File: config.mk
export PLATFORM = ihp-sg13g2
export DESIGN_NAME = hz_pipe_track
export DESIGN_NICKNAME = d
export VERILOG_FILES = /design/src/rtl/hz_pipe_track.sv
export SDC_FILE = /design/constraint.sdc
export NUM_CORES = 1
export LEC_CHECK = 0
export BUFFER_PORTS_ARGS = -buffer_cell sg13g2_buf_1
export CORE_ASPECT_RATIO = 0.75
export CORE_MARGIN = 35
export CORE_UTILIZATION = 45
export DETAILED_ROUTE_END_ITERATION = 10
export PLACE_DENSITY = 0.69
export SYNTH_ARGS = -nofsm -noshare
export SYNTH_HDL_FRONTEND = slang
export SYNTH_SLANG_ARGS = --single-unit
File: constraint.sdc
create_clock -name clk -period 1.66 [get_ports clk]
set_input_delay 0.332 -clock clk [delete_from_list [all_inputs] [get_ports clk]]
set_output_delay 0.332 -clock clk [all_outputs]
set_load 0.005 [all_outputs]
File: src/rtl/hz_pipe_track.sv
// hz_pipe_track
// Stage-tracking registers for a 5-stage MIPS pipeline. They sit beside the
// datapath ID/EX, EX/MEM and MEM/WB registers and carry the register-address
// and control fields that the hazard controller compares against. This block
// also carries out that controller's decisions: it inserts bubbles on a
// load-use stall, kills EX and MEM on a flush, and freezes every stage on a
// memory wait.
//
// Per-cycle priority: reset > hold > flush (flush_all or flush_pending)
//                     > stall_in > normal advance.
//
// Optional feature: define HZ_PERF_CNT_EN to add the cycle_cnt, retire_cnt
// and stall_cnt performance counters. Without it those ports and registers
// are absent.
//
// Ports:
//   clk, rst_n                  clock (rising edge), asynchronous active-low reset
//   id_*                        ID-stage instruction fields (valid, rs, rt, wa,
//                               memtoreg, regwrite, pc)
//   stall_in                    load-use stall: EX takes a bubble
//   hold                        global freeze; a flush seen while frozen is deferred
//   flush_all                   pulse that kills EX and MEM
//   EX_Rs, EX_Rt, EX_WA         EX-stage register addresses
//   MEM_WA, WB_WA               MEM and WB destination registers
//   EX_/MEM_MemtoReg            load flags, gated by stage valid
//   EX_/MEM_/WB_RegWrite        write enables, gated by stage valid
//   wb_valid, wb_pc             WB occupancy and the PC of the WB instruction
//   flush_pending               a flush arrived during hold and has not been applied
//   cycle_cnt, retire_cnt,      performance counters (HZ_PERF_CNT_EN only)
//   stall_cnt
module hz_pipe_track #(
    parameter int AW    = 5,
    parameter int PCW   = 32,
    parameter int CNT_W = 32
) (
    input  logic           clk,
    input  logic           rst_n,
    input  logic           id_valid,
    input  logic [AW-1:0]  id_rs,
    input  logic [AW-1:0]  id_rt,
    input  logic [AW-1:0]  id_wa,
    input  logic           id_memtoreg,
    input  logic           id_regwrite,
    input  logic [PCW-1:0] id_pc,
    input  logic           stall_in,
    input  logic           hold,
    input  logic           flush_all,
    output logic [AW-1:0]  EX_Rs,
    output logic [AW-1:0]  EX_Rt,
    output logic [AW-1:0]  EX_WA,
    output logic [AW-1:0]  MEM_WA,
    output logic [AW-1:0]  WB_WA,
    output logic           EX_MemtoReg,
    output logic           MEM_MemtoReg,
    output logic           EX_RegWrite,
    output logic           MEM_RegWrite,
    output logic           WB_RegWrite,
    output logic           wb_valid,
    output logic [PCW-1:0] wb_pc,
    output logic           flush_pending
`ifdef HZ_PERF_CNT_EN
    ,
    output logic [CNT_W-1:0] cycle_cnt,
    output logic [CNT_W-1:0] retire_cnt,
    output logic [CNT_W-1:0] stall_cnt
`endif
);

    typedef struct packed {
        logic           valid;
        logic [AW-1:0]  rs;
        logic [AW-1:0]  rt;
        logic [AW-1:0]  wa;
        logic           memtoreg;
        logic           regwrite;
        logic [PCW-1:0] pc;
    } ex_t;

    typedef struct packed {
        logic           valid;
        logic [AW-1:0]  wa;
        logic           memtoreg;
        logic           regwrite;
        logic [PCW-1:0] pc;
    } mem_t;

    typedef struct packed {
        logic           valid;
        logic [AW-1:0]  wa;
        logic           regwrite;
        logic [PCW-1:0] pc;
    } wb_t;

    ex_t  ex_q;
    mem_t mem_q;
    wb_t  wb_q;
    ex_t  id_cand;
    logic flush_go;

    // A deferred flush is applied on the first unfrozen cycle, in the same way
    // as a live pulse. A pulse that arrives while a flush is already pending
    // merges with it, so the flush takes effect only once.
    assign flush_go = flush_all | flush_pending;

    // An invalid ID slot enters EX with every field zeroed. The hazard
    // controller then sees WA=0 and finds no match.
    // NOTE: every variable written here gets a default first, so no latch is inferred.
    always_comb begin
        id_cand = '0;
        if (id_valid) begin
            id_cand = '{valid: 1'b1, rs: id_rs, rt: id_rt, wa: id_wa,
                        memtoreg: id_memtoreg, regwrite: id_regwrite, pc: id_pc};
        end
    end

    // NOTE: state registers use non-blocking assignments, so every stage samples the pre-edge value of its predecessor.
    always_ff @(posedge clk or negedge rst_n) begin
        if (!rst_n) begin
            ex_q          <= '0;
            mem_q         <= '0;
            wb_q          <= '0;
            flush_pending <= 1'b0;
        end else if (hold) begin
            if (flush_all) flush_pending <= 1'b1;
        end else begin
            // WB always drains MEM when not frozen. A flush therefore still
            // lets the older instruction retire.
            wb_q          <= '{valid: mem_q.valid, wa: mem_q.wa,
                               regwrite: mem_q.regwrite, pc: mem_q.pc};
            flush_pending <= 1'b0;
            if (flush_go) begin
                ex_q  <= '0;
                mem_q <= '0;
            end else begin
                mem_q <= '{valid: ex_q.valid, wa: ex_q.wa, memtoreg: ex_q.memtoreg,
                           regwrite: ex_q.regwrite, pc: ex_q.pc};
                ex_q  <= stall_in ? ex_t'('0) : id_cand;
            end
        end
    end

    assign EX_Rs        = ex_q.rs;
    assign EX_Rt        = ex_q.rt;
    assign EX_WA        = ex_q.wa;
    assign MEM_WA       = mem_q.wa;
    assign WB_WA        = wb_q.wa;
    assign EX_MemtoReg  = ex_q.valid  & ex_q.memtoreg;
    assign MEM_MemtoReg = mem_q.valid & mem_q.memtoreg;
    assign EX_RegWrite  = ex_q.valid  & ex_q.regwrite;
    assign MEM_RegWrite = mem_q.valid & mem_q.regwrite;
    assign WB_RegWrite  = wb_q.valid  & wb_q.regwrite;
    assign wb_valid     = wb_q.valid;
    assign wb_pc        = wb_q.pc;

`ifdef HZ_PERF_CNT_EN
    // The counters wrap naturally at 2^CNT_W. A retire is counted when WB
    // loads a valid instruction from MEM. A stall is counted only when
    // stall_in actually takes effect, so it is not counted under hold or
    // under a flush.
    always_ff @(posedge clk or negedge rst_n) begin
        if (!rst_n) begin
            cycle_cnt  <= '0;
            retire_cnt <= '0;
            stall_cnt  <= '0;
        end else begin
            cycle_cnt <= cycle_cnt + 1'b1;
            if (!hold && mem_q.valid)          retire_cnt <= retire_cnt + 1'b1;
            if (!hold && !flush_go && stall_in) stall_cnt  <= stall_cnt + 1'b1;
        end
    end
`endif

endmodule

==> results.py, run 1 <==
metrics = {
    "run_status": {
        "run_status": "finished with violations",
        "violations": "fanout limit",
    },
    "clock_tree": {
        "cts_tree": "done",
        "clk_latency_ns": 0.37,
        "clockBufferDepth": 3,
        "post_cts_resized": 0,
        "path_clk_slew_ns": 0.02,
        "cts_buffers": 49,
        "clock_sinks": 130,
        "htreeDepth": 5,
        "postCtsSetupBuffers": 0,
        "cts_root_buf": "buf_8",
        "postCtsHoldBufs": 0,
    },
    "setup_path": {
        "cpLargestDelayFamily": "flip-flops",
        "crit_type": "register to output port",
        "startpoint_type": "register",
        "worstPathArrival_ns": 0.77,
        "max_stage_delay_ns": 0.18,
        "endpoint_kind": "output port",
        "slowest_stage": "dfrbpq_1",
        "critPathRequiredTime_ns": 1.33,
        "critPathBufInv": 2,
        "path_cells": "inv_1, nor2_1, buf_1",
        "path_max_fanout": 3,
    },
    "finish": {
        "drive_gt1_frac": 0.08333,
        "fin_nets": 751,
        "n_antenna_cell": 0,
        "final_cell_mix": "buf_1, dfrbpq_1, o21ai_1",
        "syn2layout_area_growth_pct": 21.86,
        "final_common_cell": "buf_1",
    },
    "power": {
        "ir_drop_mv": 7.913,
        "p_leak_uw": 0.6614,
        "p_per_area_nw_per_um2": 693.5,
        "power_uw": 8635,
    },
    "place": {
        "gp_congestion": 0.5675,
        "numPortBuffers": 118,
        "dp_hpwl_um": 16710,
    },
    "synth": {
        "synth_cells": 540,
        "synth_seq_area_share": 0.6232,
        "netlist_area_sq_um": 10220,
        "avgSynthCellArea_sq_um": 18.92,
        "ys_warn_count": 1,
        "synth_seq_cells": 130,
        "syn_nets": 595,
        "yosysUniqueCellTypes": 13,
    },
    "die": {
        "fp.dieH_um": 200.5,
        "die_area_sq_um": 48920,
        "taps": 0,
        "row_count": 33,
        "core_sq_um": 21670,
        "start_util": 0.4715,
        "die_x_um": 244.0,
        "io_pins": 119,
    },
    "timing": {
        "setup_violations": 0,
        "slew_violations": 0,
        "tns_ns": 0,
        "finalCriticalPeriod_ns": 1.103,
        "period_share": 0.6646,
        "max_freq_ghz": 0.9064,
        "hold_viol": 0,
        "drv_fanout": 1,
        "worstMarginPinSlew_ns": 0.2334,
        "clock_skew_ns": 0.008440,
        "rsz0062_at_grt": "no",
        "max-slew-margin-rel": 0.9069,
    },
    "worst_hold_path": {
        "hold_class": "primary input to register",
    },
    "global_routing": {
        "grt_pass1_wl_um": 31640,
        "antenna_found_initial": 0,
        "grt_usage": 0.05800,
        "grt_pass1_vias": 4365,
        "grt_max_degree": 17,
        "grt-ovfl-total": 0,
    },
    "routing": {
        "wl_metal2_um": 10750,
        "drtIter0Drc": 168,
        "drcViolationCount": 0,
        "vias": 3947,
        "ant_nets": 0,
        "first_pass_iters": 4,
        "wl_metal3_um": 10070,
        "metal4_length_um": 128,
        "avgViaCountPerCell": 5.671,
        "wl_per_cell_um": 30.11,
        "wl_um": 20960,
    },
    "run": {
        "cap_violations": 0,
    },
}
kinds of logic (layout without fill, tap and decap cells):
family	Yosys count	in the layout	share of synthesized area
simple gates	146	146	0.1310
buf+inv	134	290	0.09570
flops	130	130	0.6232
compound gates	91	91	0.08079
mux	39	39	0.06925
stage by stage:
stage | utilization | std cells | cell area (sq um) | hold slack (ns) | setup WS (ns)
finish | 0.5745 | 696 | 12450 | 0.1442 | 0.5568
global route | 0.5745 | 696 | 12450 | 0.1272 | 0.4660
CTS | 0.5745 | 696 | 12450 | 0.1243 | 0.5290
detailed placement | 0.5046 | 645 | 10940 | 0.2757 | 0.3211
global placement | 0.5046 | 645 | 10940 | 0.2719 | 0.4071
floorplan | - | 540 | 10220 | 0.2614 | 0.7371
metal layers:
| metal | track usage | vias up | share of wire |
|---|---|---|---|
| Metal4 | 0 | 0 | 0.0061 |
| Metal5 | 0 | - | 0 |
| Metal3 | 0.09972 | 20 | 0.48 |
| Metal1 | - | 2129 | - |
| Metal2 | 0.1358 | 1798 | 0.51 |
worst paths after layout:
path	startpoint	end	slack [ns]	depth (start not counted)
max	ex_q[49]$_DFFE_PN0N_	EX_RegWrite	0.56	3
min	id_rt[3]	EX_Rt[3]$_DFFE_PN0N_	0.14	3
min in group asynchronous	rst_n	wb_pc[24]$_DFFE_PN0N_	0.44	2
max reg2reg	flush_pending$_DFFE_PN0P_	ex_q[6]$_DFFE_PN0N_	0.65	4
max in group asynchronous	rst_n	ex_q[15]$_DFFE_PN0N_	0.85	3
min reg2reg	mem_q[33]$_DFFE_PN0N_	mem_q[33]$_DFFE_PN0N_	0.28	2
cells in the mapped netlist:
cell | instances | area (sq um)
nand2_1 | 90 | 653.2
buf_4 | 9 | 130.6
buf_2 | 8 | 72.58
inv_1 | 41 | 223.2
nor2_1 | 2 | 14.52
buf_1 | 76 | 551.6
nand2b_1 | 1 | 9.072
nand3b_1 | 49 | 622.3
mux2_1 | 39 | 707.6
o21ai_1 | 91 | 825.6
dfrbpq_1 | 130 | 6369
or3_1 | 1 | 12.70
and2_1 | 3 | 27.22
registers in the layout, indices dropped and copies added (netlist names):
register and flops:
MEM_WA 5, wb_pc 32, wb_valid 1, mem_q 35, wb_q 1, WB_WA 5, EX_Rt 5, EX_WA 5
flush_pending 1, ex_q 35, EX_Rs 5
area by class of cell:
class	count	area, sq um
Clock buffer	49	1504
Timing Repair Buffer	198	1473
Multi-Input combinational cell	276	2872
Sequential cell	130	6369
Fill cell	1123	9223
Inverter	41	223.2
Clock inverter	2	10.89
tightest hold or removal path, stage by stage:
cell      delay [ns]
buf_1           0.05
nand3b_1        0.04
o21ai_1         0.05
where the power goes:
group          switching, uW  total, uW  internal [uW]
combinational            176        299            124
sequential              23.2       4360           4340
clock                   1120       3980           2850
No activity file was read; power rests on OpenSTA's default activity.
==> run 2: changes to the inputs <==
- PLACE_DENSITY: 0.69 -> 0.72
- clock period: 1.66 -> 1 ns (I/O delays scaled with it)
==> results.py, run 2 (synthesized netlist as in run 1, its figures left out) <==
metrics = {
    "global_routing": {
        "grt_pass1_wl_um": 31770,
        "grt_max_degree": 17,
        "antenna_found_initial": 0,
        "grt-ovfl-total": 0,
        "grt_usage": 0.05790,
        "grt_pass1_vias": 4416,
    },
    "setup_path": {
        "max_stage_delay_ns": 0.20,
        "critPathRequiredTime_ns": 0.80,
        "critPathBufInv": 1,
        "path_max_fanout": 4,
        "r2r-end": "mem_q[24]$_DFFE_PN0N_",
        "cpLargestDelayFamily": "flip-flops",
        "reg2regPathDepth": 5,
        "slowest_stage": "dfrbpq_1",
        "endpoint_kind": "output port",
        "startpoint_type": "register",
        "r2r_slack_ns": 0.06,
        "path_cells": "and2_1, buf_1",
        "crit_type": "register to output port",
        "r2r_start": "flush_pending$_DFFE_PN0P_",
        "worstPathArrival_ns": 0.76,
    },
    "run_status": {
        "violations": "fanout limit",
        "run_status": "finished with violations",
    },
    "worst_hold_path": {
        "hold_class": "primary input to register",
        "holdPathStages": 3,
        "hold_end": "EX_Rs[4]$_DFFE_PN0N_",
        "worstHoldStart": "id_rs[4]",
    },
    "die": {
        "die_area_sq_um": 48920,
        "io_pins": 119,
        "taps": 0,
        "core_sq_um": 21670,
        "start_util": 0.4715,
        "fp.dieH_um": 200.5,
        "row_count": 33,
        "die_x_um": 244.0,
    },
    "run": {
        "cap_violations": 0,
    },
    "finish": {
        "n_antenna_cell": 0,
        "final_common_cell": "buf_1",
        "multiInputGateArea_sq_um": 2872,
        "fillers": 1094,
        "final_core_util": 0.5994,
        "syn2layout_area_growth_pct": 27.15,
        "final_cells": 718,
        "final_cell_mix": "buf_1, dfrbpq_1, o21ai_1",
        "fin_nets": 773,
        "drive_gt1_frac": 0.1532,
        "register_area_sq_um": 6372,
        "fin_area_sq_um": 12990,
    },
    "place": {
        "numPortBuffers": 118,
        "place_area_sq_um": 11330,
        "post-place-cells": 659,
        "gp_congestion": 0.5743,
        "dp_hpwl_um": 16680,
    },
    "power": {
        "power_uw": 14440,
        "p_per_area_nw_per_um2": 1111,
        "p_leak_uw": 0.6433,
        "ir_drop_mv": 18.39,
    },
    "timing": {
        "finalCriticalPeriod_ns": 0.9632,
        "max_freq_ghz": 1.038,
        "drv_fanout": 1,
        "tns_ns": 0,
        "worstMarginPinSlew_ns": 0.2207,
        "clock_skew_ns": 0.01116,
        "max-slew-margin-rel": 0.9120,
        "hold_viol": 0,
        "slew_violations": 0,
        "period_share": 0.9632,
        "setup_violations": 0,
    },
    "routing": {
        "drtIter0Drc": 186,
        "wl_per_cell_um": 29.72,
        "drcViolationCount": 0,
        "first_pass_iters": 4,
        "ant_nets": 0,
        "avgViaCountPerCell": 5.650,
        "vias": 4057,
        "wl_um": 21340,
    },
    "clock_tree": {
        "path_clk_slew_ns": 0.02,
        "cts_tree": "done",
        "clk_latency_ns": 0.37,
        "htreeDepth": 5,
        "clock_sinks": 130,
        "clockBufferDepth": 3,
        "cts_buffers": 49,
        "cts_root_buf": "buf_8",
    },
}
run 2: how the worst max path moves through the flow:
stage                          startpoint                     to  slack, ns  cells after the start
detailed placement              flush_all   EX_Rs[3]$_DFFE_PN0N_      -0.15                      6
floorplan                            hold  MEM_WA[4]$_DFFE_PN0N_       0.21                      5
CTS                  ex_q[33]$_DFFE_PN0N_            EX_MemtoReg      0.004                      3
finish              mem_q[39]$_DFFE_PN0N_           MEM_MemtoReg       0.04                      2
global route         ex_q[32]$_DFFE_PN0N_            EX_RegWrite      -0.01                      3
global placement                flush_all   ex_q[19]$_DFFE_PN0N_       0.06                      5
run 2: metal layers:
metal	GRT usage	vias to the layer above	routed length, um
Metal2	0.1342	1818	11170
Metal4	0.0002670	0	225
Metal5	0	-	0
Metal3	0.1004	53	9939
Metal1	-	2186	-
run 2: power breakdown:
part           internal (uW)  switching [uW]
Sequential              7200            40.0
Clock                   4740            1880
Combinational            290             300
run 2: worst register-to-register path, delay by kind of cell (launching register included):
kind	cells	stage delay, ns
compound gates	1	0.12
buf+inv	3	0.34
simple gates	1	0.16
flops	1	0.18
run 2: repair_timing:
item                                    CTS  global route
gates resized for setup                   2            11
setup buffers                             0             1
hold buffers                              2             5
hold endpoints to repair                  2             5
endpoints found under the setup margin   28            35
pin swaps                                 0             1
run 2: final cells by class:
type | instances | share of cell area
Clock buffer | 49 | 0.1158
Clock inverter | 2 | 0.0008379
Inverter | 41 | 0.01746
Multi-Input combinational cell | 276 | 0.2211
Sequential cell | 130 | 0.4904
Timing Repair Buffer | 220 | 0.1544
run 2: stage by stage:
stage / setup slack (ns) / hold WS [ns]
final: 0.03681 / 0.02598
after global routing: -0.01155 / 0.0003285
after CTS: 0.004158 / 0.002655
after global placement: 0.06200 / 0.2712
after detailed placement: -0.1526 / 0.2757
after floorplan: 0.2091 / 0.2614
==> run 3: changes to the inputs <==
- ABC_AREA: unset -> 1
- BUFFER_PORTS_ARGS: -buffer_cell sg13g2_buf_1 -> -buffer_cell sg13g2_buf_2
- CORE_MARGIN: 35 -> 22
==> results.py, run 3 <==
metrics = {
    "routing": {
        "vias": 4296,
        "first_pass_iters": 4,
        "drcViolationCount": 0,
        "avgViaCountPerCell": 5.501,
        "wl_per_cell_um": 25.06,
        "ant_nets": 0,
        "drtIter0Drc": 131,
        "wl_um": 19570,
    },
    "place": {
        "place_area_sq_um": 11270,
        "numPortBuffers": 118,
        "gp_congestion": 0.5264,
        "post-place-cells": 705,
        "dp_hpwl_um": 14450,
    },
    "timing": {
        "max_freq_ghz": 1.072,
        "period_share": 0.9329,
        "slew_violations": 0,
        "hold_viol": 0,
        "max-slew-margin-rel": 0.9223,
        "worstMarginPinSlew_ns": 0.1949,
        "finalCriticalPeriod_ns": 0.9329,
        "tns_ns": 0,
        "rsz0062_at_grt": "no",
        "clock_skew_ns": 0.007846,
        "setup_violations": 0,
        "drv_fanout": 1,
    },
    "synth": {
        "avgSynthCellArea_sq_um": 17.53,
        "synth_area_leader_cell": "dfrbpq_1",
        "yosysUniqueCellTypes": 13,
        "synth_seq_cells": 130,
        "synth_cells": 584,
        "syn_nets": 639,
        "ys.flop_type": "dfrbpq_1",
        "synth_top_cells_by_count": "nand2_1, dfrbpq_1, o21ai_1, buf_1, nand3_1",
        "synth.area.top_cells": "dfrbpq_1, nand2_1, o21ai_1, buf_1, nand3_1",
        "synth_seq_area_share": 0.6221,
        "ys_warn_count": 1,
        "netlist_area_sq_um": 10240,
        "synth.most_common_cell": "nand2_1",
        "synth_top_area_frac": 0.6221,
    },
    "global_routing": {
        "antenna_found_initial": 0,
        "grtUsagemetal3": 0.1114,
        "grt-ovfl-total": 0,
        "grt_pass1_vias": 4657,
        "grt_pass1_wl_um": 31370,
        "grt_usage": 0.07062,
        "metal2_usage": 0.1786,
        "grt_max_degree": 17,
        "top_usage_layer": "Metal2",
        "use_metal4": 0,
    },
    "setup_path": {
        "startpoint_type": "register",
        "r2r_slack_ns": 0.10,
        "worstPathArrival_ns": 0.73,
        "crit_type": "register to output port",
        "setup.worst_path.start": "ex_q[49]$_DFFE_PN0N_",
        "reg2regPathDepth": 6,
        "r2r_start": "flush_pending$_DFFE_PN0P_",
        "endpoint": "EX_MemtoReg",
        "r2r-end": "mem_q[17]$_DFFE_PN0N_",
        "critPathRequiredTime_ns": 0.80,
        "endpoint_kind": "output port",
        "path_max_fanout": 4,
    },
    "clock_tree": {
        "htreeDepth": 5,
        "cts_buffers": 49,
        "path_clk_slew_ns": 0.02,
        "clock_sinks": 130,
        "postCtsSetupBuffers": 0,
        "cts_tree": "done",
        "clockBufferDepth": 3,
        "cts_root_buf": "buf_8",
        "clk_latency_ns": 0.36,
    },
    "finish": {
        "drive_gt1_frac": 0.2689,
        "final_common_cell": "nand2_1",
        "final_cell_mix": "nand2_1, buf_2, dfrbpq_1",
        "final_cells": 781,
        "multiInputGateArea_sq_um": 2538,
        "final_core_util": 0.5908,
        "syn2layout_area_growth_pct": 28.89,
        "register_area_sq_um": 6374,
        "n_antenna_cell": 0,
        "fin_nets": 836,
        "fillers": 1156,
        "fin_area_sq_um": 13190,
    },
    "die": {
        "io_pins": 119,
        "taps": 0,
        "die_x_um": 218.2,
        "start_util": 0.4584,
        "fp.dieH_um": 174.6,
        "row_count": 34,
        "core_sq_um": 22330,
        "die_area_sq_um": 38100,
    },
    "run_status": {
        "run_status": "finished with violations",
        "violations": "fanout limit",
    },
    "power": {
        "p_per_area_nw_per_um2": 1094,
        "ir_drop_mv": 13.46,
        "p_leak_uw": 0.6768,
        "power_uw": 14440,
    },
    "worst_hold_path": {
        "hold_class": "primary input to register",
    },
    "run": {
        "cap_violations": 0,
    },
}
==> run 3: through the flow <==
| step | setup slack, ns | hold slack [ns] |
|---|---|---|
| finish | 0.06712 | 0.01166 |
| global placement | 0.07032 | 0.2760 |
| global route | 0.01267 | 0.0005852 |
| floorplan | 0.2646 | 0.2627 |
| detailed placement | 0.02260 | 0.2758 |
| CTS | 0.02940 | 0.0006212 |
==> run 3: per-layer routing <==
layer,share of wire,up-vias,routed length (um)
Metal5,0,-,0
Metal4,0.0080,0,157
Metal3,0.43,31,8443
Metal2,0.56,1967,10970
Metal1,-,2298,-
==> run 3: critical path: stages, from the launching register on <==
cell	delay [ns]
dfrbpq_2	0.20
nand2_1	0.07
inv_1	0.04
buf_2	0.07
==> run 3: area by class of cell <==
class,count,share of cell area
multi-input cells,316,0.1924
clock buffers,49,0.1140
inverters,47,0.01939
repair buffers,237,0.1903
flip-flops and latches,130,0.4831
clock inverters,2,0.0008251
==> run 3: worst min path at each step <==
stage,to,startpoint,depth (start not counted),slack [ns]
after detailed placement,mem_q[25]$_DFFE_PN0N_,ex_q[25]$_DFFE_PN0N_,2,0.28
after floorplan,wb_q[32]$_DFFE_PN0N_,wb_q[32]$_DFFE_PN0N_,2,0.26
after CTS,EX_Rt[0]$_DFFE_PN0N_,id_rt[0],3,0.0006
after global placement,mem_q[26]$_DFFE_PN0N_,ex_q[26]$_DFFE_PN0N_,2,0.28
final,ex_q[12]$_DFFE_PN0N_,id_pc[12],3,0.01
after global routing,ex_q[2]$_DFFE_PN0N_,id_pc[2],3,0.0006
==> run 3: cells by family (layout without fill, tap and decap cells) <==
group           after synthesis  count (layout)  share of synthesized area
compound gates               80              80                    0.07090
buf+inv                     138             335                     0.1299
flops                       130             130                     0.6221
simple gates                236             236                     0.1771
==> run 3: where the power goes <==
part	switching (uW)	internal, uW
registers	35.8	7200
logic	289	281
clock network	1900	4740
total	2230	12200
==> run 3: what timing repair did <==
item,in CTS,in global routing
gates resized for setup,0,3
hold endpoints to repair,24,1
endpoints found under the setup margin,0,4
hold buffers,24,1
